File: src/rtl/number_entry_sequencer_if.sv
// Operand-entry bus between the number entry sequencer and its surroundings:
// raw switches/buttons in, five captured words plus start/busy status out.
interface number_entry_sequencer_if;
  logic [3:0] sw;
  logic       enter;
  logic       clear;
  logic       load;
  logic [3:0] q0;
  logic [3:0] q1;
  logic [3:0] q2;
  logic [3:0] q3;
  logic [3:0] q4;
  logic [2:0] count;
  logic       st;
  logic       busy;

  modport slave (
    input  sw, enter, clear, load,
    output q0, q1, q2, q3, q4, count, st, busy
  );

  modport master (
    output sw, enter, clear, load,
    input  q0, q1, q2, q3, q4, count, st, busy
  );
endinterface

File: src/rtl/number_entry_sequencer.sv
// Collects five 4-bit operands on debounced enter presses, pulses start to the
// two-largest selector, and holds the words until the selector reports load.
module number_entry_sequencer #(
  parameter int unsigned DEBOUNCE = 16
) (
  input logic                      clk,
  input logic                      rst_n,
  number_entry_sequencer_if.slave  bus
);

  typedef enum logic [1:0] {S_ENTER, S_START, S_WAIT, S_HOLD} state_t;

  localparam logic [15:0] CNT_MAX = 16'(DEBOUNCE - 1);

  logic [1:0]  rst_sync;
  logic        rst_ni;
  logic [5:0]  in_p0;
  logic [5:0]  in_p1;
  logic [3:0]  sw_s;
  logic [15:0] db_cnt [2];
  logic [1:0]  db;
  logic [1:0]  db_prev;
  logic [1:0]  press;
  logic        enter_press;
  logic        clear_press;

  state_t      state;
  logic [3:0]  q [5];
  logic [2:0]  count;
  logic        st;
  logic        busy;

  // Reset asserts asynchronously, releases two clocks later in step with clk.
  always_ff @(posedge clk or negedge rst_n) begin
    if (!rst_n) rst_sync <= 2'b00;
    else        rst_sync <= {rst_sync[0], 1'b1};
  end

  assign rst_ni = rst_sync[1];

  // Stage p0/p1: two-flop synchronizer for {sw, clear, enter}.
  always_ff @(posedge clk or negedge rst_ni) begin
    if (!rst_ni) begin
      in_p0 <= '0;
      in_p1 <= '0;
    end else begin
      in_p0 <= {bus.sw, bus.clear, bus.enter};
      in_p1 <= in_p0;
    end
  end

  assign sw_s = in_p1[5:2];

  // Debouncers: bit 0 is enter, bit 1 is clear.
  always_ff @(posedge clk or negedge rst_ni) begin
    if (!rst_ni) begin
      for (int i = 0; i < 2; i++) db_cnt[i] <= '0;
      db      <= '0;
      db_prev <= '0;
    end else begin
      for (int i = 0; i < 2; i++) begin
        if (in_p1[i] == db[i]) begin
          db_cnt[i] <= '0;
        end else if (db_cnt[i] == CNT_MAX) begin
          db[i]     <= in_p1[i];
          db_cnt[i] <= '0;
        end else begin
          db_cnt[i] <= db_cnt[i] + 16'd1;
        end
      end
      db_prev <= db;
    end
  end

  assign press       = db & ~db_prev;
  assign enter_press = press[0];
  assign clear_press = press[1];

  // Entry FSM; clear has priority over every state and over a same-cycle enter.
  always_ff @(posedge clk or negedge rst_ni) begin
    if (!rst_ni) begin
      state <= S_ENTER;
      for (int i = 0; i < 5; i++) q[i] <= '0;
      count <= '0;
      st    <= 1'b0;
      busy  <= 1'b0;
    end else if (clear_press) begin
      state <= S_ENTER;
      for (int i = 0; i < 5; i++) q[i] <= '0;
      count <= '0;
      st    <= 1'b0;
      busy  <= 1'b0;
    end else begin
      case (state)
        S_ENTER: begin
          st   <= 1'b0;
          busy <= 1'b0;
          if (enter_press) begin
            for (int i = 0; i < 5; i++) begin
              if (count == 3'(i)) q[i] <= sw_s;
            end
            count <= count + 3'd1;
            if (count == 3'd4) begin
              state <= S_START;
              st    <= 1'b1;
              busy  <= 1'b1;
            end
          end
        end
        S_START: begin
          state <= S_WAIT;
          st    <= 1'b0;
          busy  <= 1'b1;
        end
        S_WAIT: begin
          st <= 1'b0;
          if (bus.load) begin
            state <= S_HOLD;
            busy  <= 1'b0;
          end
        end
        S_HOLD: begin
          st   <= 1'b0;
          busy <= 1'b0;
          if (enter_press) begin
            q[0] <= sw_s;
            for (int i = 1; i < 5; i++) q[i] <= '0;
            count <= 3'd1;
            state <= S_ENTER;
          end
        end
        default: begin
          state <= S_ENTER;
          st    <= 1'b0;
          busy  <= 1'b0;
        end
      endcase
    end
  end

  assign bus.q0    = q[0];
  assign bus.q1    = q[1];
  assign bus.q2    = q[2];
  assign bus.q3    = q[3];
  assign bus.q4    = q[4];
  assign bus.count = count;
  assign bus.st    = st;
  assign bus.busy  = busy;

endmodule

File: src/flat_wrapper.sv
// flat-port wrapper written by rule: the top's interface ports become plain ports
module number_entry_sequencer_flat 
#(
  parameter int unsigned DEBOUNCE = 16
)
  (clk, rst_n, bus_sw, bus_enter, bus_clear, bus_load, bus_q0, bus_q1, bus_q2, bus_q3, bus_q4, bus_count, bus_st, bus_busy);
  number_entry_sequencer_if bus_i ();
  input logic clk;
  input logic rst_n;
  input wire logic [$bits(bus_i.sw)-1:0] bus_sw;
  input wire logic [$bits(bus_i.enter)-1:0] bus_enter;
  input wire logic [$bits(bus_i.clear)-1:0] bus_clear;
  input wire logic [$bits(bus_i.load)-1:0] bus_load;
  output wire logic [$bits(bus_i.q0)-1:0] bus_q0;
  output wire logic [$bits(bus_i.q1)-1:0] bus_q1;
  output wire logic [$bits(bus_i.q2)-1:0] bus_q2;
  output wire logic [$bits(bus_i.q3)-1:0] bus_q3;
  output wire logic [$bits(bus_i.q4)-1:0] bus_q4;
  output wire logic [$bits(bus_i.count)-1:0] bus_count;
  output wire logic [$bits(bus_i.st)-1:0] bus_st;
  output wire logic [$bits(bus_i.busy)-1:0] bus_busy;
  assign bus_i.sw = bus_sw;
  assign bus_i.enter = bus_enter;
  assign bus_i.clear = bus_clear;
  assign bus_i.load = bus_load;
  assign bus_q0 = bus_i.q0;
  assign bus_q1 = bus_i.q1;
  assign bus_q2 = bus_i.q2;
  assign bus_q3 = bus_i.q3;
  assign bus_q4 = bus_i.q4;
  assign bus_count = bus_i.count;
  assign bus_st = bus_i.st;
  assign bus_busy = bus_i.busy;
  number_entry_sequencer #(.DEBOUNCE(DEBOUNCE)) u_core (.clk(clk), .rst_n(rst_n), .bus(bus_i));
endmodule
File: config.mk
export PLATFORM = ihp-sg13g2
export DESIGN_NAME = number_entry_sequencer_flat
export DESIGN_NICKNAME = d
export VERILOG_FILES = /design/src/rtl/number_entry_sequencer_if.sv /design/src/rtl/number_entry_sequencer.sv /design/src/flat_wrapper.sv
export SDC_FILE = /design/constraint.sdc
export NUM_CORES = 1
export LEC_CHECK = 0
export BUFFER_PORTS_ARGS = -buffer_cell sg13g2_buf_2
export CORE_MARGIN = 18
export CORE_UTILIZATION = 26
export CTS_CLUSTER_SIZE = 5
export DETAILED_ROUTE_END_ITERATION = 10
export HOLD_SLACK_MARGIN = 0.08
export PLACE_DENSITY = 0.44
export SLEW_MARGIN = 40
export SYNTH_ARGS = -nofsm -noshare
export SYNTH_HDL_FRONTEND = slang
export SYNTH_SLANG_ARGS = --single-unit
File: constraint.sdc
create_clock -name clk -period 2.4 [get_ports clk]
set_clock_uncertainty 0.05 [all_clocks]
set_input_delay 0.36 -clock clk [delete_from_list [all_inputs] [get_ports clk]]
set_output_delay 0.36 -clock clk [all_outputs]
set_load 0.01 [all_outputs]
==> results of run 1 <==
worst max-delay path, stage by stage (launching register included):
cell             delay [ns]
sg13g2_dfrbpq_1        0.25
sg13g2_nor2b_1         0.19
sg13g2_buf_1           0.21
sg13g2_a21oi_2         0.14
sg13g2_nand2b_1        0.18
sg13g2_a21o_1          0.14
layout make-up:
type | count | area [µm²]
clock buffers | 17 | 749
clock inverters | 3 | 16.3
fillers | 1598 | 16600
inverters | 28 | 152
multi-input cells | 212 | 2220
flip-flops and latches | 77 | 3770
tie cells | 1 | 7.26
repair buffers | 64 | 561
power by group through the flow:
stage	registers, mW	clock network [mW]	logic (mW)
2_1_floorplan	1.77	0	0.0193
3_3_place_gp	1.76	0	0.0583
5_1_grt	1.75	1.50	0.0687
3_5_place_dp	1.76	0	0.0581
4_1_cts	1.75	1.45	0.0615
6_report	1.75	1.42	0.0601
final timing paths:
kind                                    startpoint                   to  slack (ns)  depth (start not counted)
worst max-delay path                  u_core.db[1]     u_core.bus.q3[3]        1.13                          5
worst min-delay path                     bus_clear      u_core.in_p0[1]        0.11                          1
worst max register to register        u_core.db[1]     u_core.bus.q3[3]        1.13                          5
worst min register to register     u_core.in_p0[4]      u_core.in_p1[4]        0.14                          0
max in group asynchronous       u_core.rst_sync[1]  u_core.bus.count[2]        1.27                          3
min in group asynchronous                    rst_n   u_core.rst_sync[0]        0.19                          1
metrics by stage:
step	util (%)	setup slack [ns]	total power [mW]	cell area (µm²)	instances
after global placement	27.6	1.17	1.82	6640	378
after CTS	30.9	1.15	3.26	7460	401
after floorplan	-	0.698	1.79	6330	332
after detailed placement	27.6	1.13	1.82	6640	378
final	31.0	1.13	3.23	7470	402
after global routing	31.0	1.01	3.32	7470	402
per-layer routing:
metal / global-route usage [%] / up-vias / wire length [µm]
Metal1: - / 1328 / -
Metal2: 10.0 / 1139 / 5550
Metal3: 6.34 / 21 / 4620
Metal4: 0 / 0 / 70
Metal5: 0 / - / 0
flip-flops by register name (all words and copies together), names as in the netlist:
name,count
u_core.bus.busy,1
u_core.db_prev,2
u_core.bus.q4,4
u_core.bus.q0,4
u_core.in_p0,6
u_core.bus.count,3
u_core.bus.q1,4
u_core.db_cnt,32
u_core.state,2
u_core.bus.st,1
u_core.bus.q3,4
u_core.in_p1,6
u_core.db,2
u_core.rst_sync,2
u_core.bus.q2,4
kinds of logic after synthesis:
logic type | count (synthesis) | synth area share (%)
multiplexers | 2 | 0.573
buffers and inverters | 42 | 5.33
XOR/XNOR | 33 | 7.56
flip-flops | 77 | 59.6
AO/OA/AOI/OAI | 43 | 6.90
other | 1 | 0.115
AND/OR/NAND/NOR | 134 | 19.9
Yosys cell counts (2+ instances only):
library cell	n
sg13g2_buf_2	2
sg13g2_nand3b_1	9
sg13g2_dfrbpq_1	77
sg13g2_nor3_1	10
sg13g2_nor2_1	40
sg13g2_nand4_1	8
sg13g2_nand2_1	11
sg13g2_inv_1	28
sg13g2_nor2b_1	5
sg13g2_buf_1	6
sg13g2_xor2_1	8
sg13g2_or4_1	2
sg13g2_buf_4	2
sg13g2_nor2_2	2
sg13g2_nand2b_1	5
sg13g2_and3_1	4
sg13g2_and4_1	2
sg13g2_a221oi_1	4
sg13g2_a22oi_1	3
sg13g2_mux2_1	2
sg13g2_buf_8	4
sg13g2_and2_1	2
sg13g2_xnor2_1	25
sg13g2_nor4_1	16
sg13g2_a21o_1	4
sg13g2_o21ai_1	24
sg13g2_nand3_1	14
sg13g2_a21oi_1	7
==> results summary, run 1 <==
The run finished, with violations left. The checks that failed: max-fanout violations. Across all layers, the routed design uses between 2,000 and 2,500 vias. The register clock-pin slew on the reported worst setup and hold paths came out at approximately 0.030 ns.

The fraction of layout cells with a size suffix above 1 is roughly 14%. Setup repair after global routing left no endpoint under its margin. The starting DRC count in detailed routing is 172.

The initial core utilization came out at between 20% and 30%. Of the post-synthesis cell area, the dominant cell type holds between 50% and 60%. The die width came out at 192 µm. The relative area change from synthesis to final layout came out at 18.0%. The floorplan step defined a die boundary enclosing between 30,000 and 40,000 µm². The number of max-slew violations in the final report came out at 0. The internal power consumption came out at about 2.8 mW.

The average vias per placed instance is between 6 and 7. For this design the static power due to leakage is roughly 1100 nW. In this run, CTS created clock tree buffers numbering 17. The count of unique library cells instantiated by Yosys came out at 34. The dominant register cell in the synthesized netlist is sg13g2_dfrbpq_1. The library cell used most frequently in the layout, excluding fill and tap cells, is sg13g2_dfrbpq_1. The synthesized area divided by synthesized cell count came out at around 19 µm².

The number of sinks handled by clock tree synthesis is between 70 and 80. The power dissipated by switching net loads came out at approximately 470 µW. For this run, the total global-route usage over all layers was measured as 3.99%. The remaining number of nets flagged by the antenna check after routing is 0.

Sequential elements use 59.6% of the synthesized area. After synthesis, the cell types taking the most area are sg13g2_dfrbpq_1, sg13g2_xnor2_1, sg13g2_nor2_1, sg13g2_o21ai_1, sg13g2_nor4_1. The congestion estimate from routability-driven global placement came to around 0.44. The maximum number of pins on one net before global-route repair came out at 17.

Once the clock tree was built, the setup fixing pass inserted 0 buffers. The global-route congestion overflow total is 0. The startpoint type of the worst setup path is a flop. In the routed design, unresolved DRC markers number 0. Combinational logic burns around 1.9% of the power. The area of the core region is 24,100 µm². The number of optimization iterations in the first detailed-route pass is 4. The number of buffer cells added on primary ports came out at 33. The count of maximum capacitance violations is 0. The final setup violation count is 0. The number of well taps came out at 0. The via count of the first global-routing pass came out at 2,658.

The net count reported at finish is 410. The maximum level of the CTS H-tree came out at 4. The initial antenna violation count came out at 0. The clock latency on the worst-skew pair is 0.29 ns. The clock network fraction of total power came out at about 44%. In this run, post-CTS hold repair placed 3 buffers.

After layout, the worst path uses 52.9% of the clock period. Gates resized during post-CTS repair numbered 0. The worst supply voltage drop on vdd is approximately 0.011 V. In this run the vertical extent of the chip is about 190 µm. The switching part of the total came out at 14.6%. The gate count after technology mapping came out at ~330. The top cell types in the final layout, fill and taps aside, are sg13g2_dfrbpq_1, sg13g2_nor2_1, sg13g2_buf_2.

The transition at the pin with the smallest max-transition slack is approximately 0.43 ns. The routed length per instance is 25.5 µm. The number of hold violations in the final report is 0. 34 I/O pins were placed.

0 antenna diodes ended up in the layout. The synthesis warning total came out at 1. sg13g2_dfrbpq_1 takes more of the synthesized area than any other cell. The count of standard-cell rows came out at approximately 40. The worst-case clock buffer depth is 2.

The cell sitting at the root of the clock tree is a sg13g2_buf_8. The power share of the sequential group is between 50% and 60%. The number of storage elements in the synthesis netlist is 77.

The total negative slack for setup checks is 0 ns. The clock period minus worst slack came out at between 1 and 1.5 ns. The peak clock frequency supported by timing is between 0.7 and 0.8 GHz. Data on the critical path is required at its endpoint by 2.53 ns. The number of nets in the synthesized netlist came out at about 340. The wire length of the first global-routing pass came out at between 15,000 and 20,000 µm. The maximum fanout encountered on the critical timing path is 8. The summed instance area of the synthesized netlist is between 6000 and 7000 µm². The type of the worst min-delay path is input port to flop. The placed wire-length estimate after detailed placement came out at approximately 7500 µm. The worst slew margin relative to its limit is ~83%. The worst setup path is captured at a flop. In this run the power density over the cells is approximately 430 nW/µm². The routed design has a little over 10,000 µm of wire. The worst setup path is of the flop to flop kind. The max-fanout violation count is 1. The arrival time of the worst setup path is approximately 1.4 ns. The final-layout worst hold slack came out at approximately 0.11 ns.

TritonCTS built the clock tree.
Power figures use the tool's default switching activity.
==> run 2: changes to the inputs <==
ABC_AREA = 1   (was default)
PLACE_DENSITY = 0.46   (was 0.44)
clock period = 1.12 ns   (was 2.4 ns; I/O delays follow)
==> results summary, run 2 <==
The run finished, with violations left. The checks that failed: max-fanout violations, negative setup slack. The power share of the sequential group came out at 52.2%. The synthesized netlist devotes just over 6% of its cell area to compound gates.

The maximum level of the CTS H-tree came out at 4. The sequential fraction of the synthesis area came out at between 60 and 70%. For flop-to-flop paths, the worst setup slack is -0.21 ns. The clock network fraction of total power is between 40% and 50%. The arrival time of the worst setup path is around 1.5 ns. The routed wire length came out at 9630 µm. Headroom to the max-slew limit came out at 91.2%. The die is around 180 µm wide. Cells with a size suffix above 1 make up 26.0% of the layout.

The worst-case clock buffer depth came out at 2. The internal portion of the total power is 6.12 mW. The global-route usage over all layers is a little over 4%. Leaving out fill and tap cells, the most frequent cell in the layout is sg13g2_dfrbpq_1.

Of all cell types, the one taking the most synthesized area is sg13g2_dfrbpq_1. Walking the worst path, the cells encountered are inv_2 -> nor3_2 -> nand4_1 -> nor3_2 -> nand4_1 -> nor3_2 -> buf_2 -> o21ai_1 -> nor2b_1. The initial core utilization came out at about a quarter. The detailed router finished its first iteration with between 100 and 150 violations. The remaining design rule violation count is 0. In this run the critical register-to-register path is launched from u_core.db_cnt[18]. The flow inserted 0 tap cells. The number of buffers and inverters on the critical path is 2. The depth of the worst register-to-register path is 9.

The parity-gate share of the synthesized area counting xor and xnor cells came out at less than 1%. The post-route worst setup slack is -0.209 ns. By instance count, the leading cell after synthesis is sg13g2_dfrbpq_1.

The max-fanout violation count is 1. Measured against the total synthesized area, the mux share comes to less than 1%. In the layout the commonest cells are sg13g2_dfrbpq_1, sg13g2_buf_1, sg13g2_buf_2. The area share of the leading cell type in the synthesized netlist came out at 65.4%.

The wire length of the first global-routing pass came out at about 16,000 µm. The number of max-slew violations in the final report is 0. The number of optimization iterations in the first detailed-route pass is 4. The switching part of the total came out at 16.0%. The total negative slack for setup checks came out at -1.37 ns. In the final design database the tool counted approximately 450 nets. After synthesis, the largest family of logic cells by area is simple AND/OR/NAND/NOR gates. The clock period minus worst slack came out at between 1 and 1.5 ns. The maximum cell stage delay along the critical path is approximately 0.19 ns.

The endpoint of the worst register-to-register path is u_core.db_cnt[30]. The full die area is ~34,000 µm². The number of storage elements in the synthesis netlist came out at 77. The gate count after technology mapping is about 320.

The number of buffers added by the clock tree synthesis step came out at 17. The endpoint required time on the critical path is between 1 and 1.5 ns. Hold is met by between 0.1 and 0.15 ns. The peak clock frequency supported by timing came out at 0.753 GHz.

The post-synthesis share of cell area spent on and, or, nand and nor gates came out at between 20% and 30%. The cell area power density came out at between 900 and 1000 nW/µm². The element type at the critical path end is a flop. Summed over all layers, the global routing overflow is 0. In this design, the largest share of critical-path delay is due to simple AND/OR/NAND/NOR gates. In this run the worst setup path begins at u_core.db_cnt[18]. The count of standard-cell rows is 39. Routability-driven placement finished with a final weighted congestion of ~0.46. The I/O pin count is 34. The number of cells on the worst hold path is 0. The worst hold path terminates at u_core.in_p1[1].

The count of maximum capacitance violations came out at 0. The maximum number of pins on one net before global-route repair came out at 17. When the netlist entered floorplanning its net count stood at ~330. Setup repair after global routing could not meet its margin everywhere. The final setup violation count came out at 11. The power dissipated by switching net loads is 1.17 mW. The initial antenna violation count came out at 0.

The number of buffer cells added on primary ports is 33. The register with the most flip-flops in the layout has 32 of them. At the pin with the least slew margin, the transition time is around 0.22 ns. The relative area change from synthesis to final layout came out at 33.7%.

The number of hold violations in the final report is 0. The startpoint identified for the worst hold timing path is u_core.in_p0[1]. The die extent in y is around 180 µm. The maximum fanout encountered on the critical timing path is 3. For this design, the slowest cell found on the critical path is sg13g2_dfrbpq_1. The power share of the combinational group came out at approximately 4.1%. Clock-pin slew was measured on the worst setup and hold paths at roughly 0.03 ns.

By count the netlist is led by sg13g2_dfrbpq_1, sg13g2_nand2_1, sg13g2_nor2_1, sg13g2_inv_1, sg13g2_o21ai_1. The critical setup path kind is flop to flop. For this run, the number of Yosys warnings is 1.

The placed wire-length estimate after detailed placement came out at 6960 µm. The largest registers in the layout are u_core.db_cnt (32), u_core.in_p0 (6), u_core.in_p1 (6). TritonCTS built the clock tree. In this run the worst hold path is classified as flop to flop. The dominant register cell in the synthesized netlist is sg13g2_dfrbpq_1. The summed instance area of the synthesized netlist came out at between 5000 and 6000 µm². The area of the core region is 21,900 µm².

The number of sinks handled by clock tree synthesis is slightly below 80. The total vias in the final route is 2,479. The most frequent cell on the critical path is sg13g2_nor3_2. The worst setup timing slack at the placement stage came out at -0.224 ns. The remaining number of nets flagged by the antenna check after routing came out at 0. 0 antenna diodes ended up in the layout. The end-of-flow core utilization came out at between 30% and 40%.

After detailed routing, the average wire length per cell comes to between 20 and 25 µm. The final critical path takes up 119% of the cycle. The count of unique library cells instantiated by Yosys is 27. The total power draw came out at about 7.3 mW. For this design the static power due to leakage is a little over 900 nW.

The clock latency on the worst-skew pair came out at around 0.30 ns. Counting flops per register, the top entry is u_core.db_cnt. The average vias per placed instance is between 5 and 6. By area the synthesized netlist is led by sg13g2_dfrbpq_1, sg13g2_nand2_1, sg13g2_nor2_1, sg13g2_o21ai_1, sg13g2_nor3_1. The via count of the first global-routing pass is approximately 2,700. The synthesized area divided by synthesized cell count is between 15 and 20 µm². The worst supply voltage drop on vdd is approximately 0.01 V. The tree is rooted in a sg13g2_buf_8. The startpoint type of the worst setup path is a flop.
## run 2: how the worst max path moves through the flow
stage / slack (ns) / to / cells past startpoint
after floorplan: -0.26 / u_core.db_cnt[31] / 9
after global placement: -0.16 / u_core.db_cnt[15] / 9
after detailed placement: -0.22 / u_core.db_cnt[15] / 9
after CTS: -0.20 / u_core.db_cnt[15] / 9
after global routing: -0.35 / u_core.db_cnt[30] / 9
final: -0.21 / u_core.db_cnt[30] / 9
## run 2: cell families (layout without fill, tap and decap cells)
group | Yosys count | count (layout)
flip-flops | 77 | 77
multiplexers | 1 | 1
other | 1 | 1
AND/OR/NAND/NOR | 153 | 153
AO/OA/AOI/OAI | 38 | 38
XOR/XNOR | 2 | 2
buffers and inverters | 45 | 181
## run 2: metal layers
| metal | global-route usage (%) | wire length, µm | part of all wire, % |
|---|---|---|---|
| Metal5 | 0 | 0 | 0 |
| Metal2 | 10.1 | 5380 | 56 |
| Metal4 | 0 | 29 | 0.30 |
| Metal3 | 6.58 | 4230 | 44 |
## run 2: area by class of cell
cell class / count / area [µm²]
fill: 1422 / 14100
sequential: 77 / 3780
timing repair buffer: 111 / 1020
clock buffer: 27 / 822
tie: 1 / 7.26
clock inverter: 3 / 16.3
multi-input combinational: 194 / 1830
inverter: 40 / 238
## run 2: through the flow
stage	instance area, µm²	cells
floorplan	5800	317
global placement	6560	407
detailed placement	6560	407
CTS	7620	451
global route	7720	453
finish	7720	453
## run 2: power by group through the flow
stage,Clock [mW],Sequential [mW],Combinational [mW]
2_1_floorplan,0,3.84,0.142
3_3_place_gp,0,3.82,0.281
3_5_place_dp,0,3.82,0.283
4_1_cts,3.25,3.79,0.300
5_1_grt,3.36,3.81,0.338
6_report,3.19,3.80,0.299
## run 2: timing repair
action | in CTS | in global routing
pin swaps | 1 | 7
setup buffers | 7 | 9
gates resized for setup | 12 | 28
setup endpoints to repair | 13 | 41
hold buffers | 8 | 0
endpoints found under the hold margin | 9 | 0
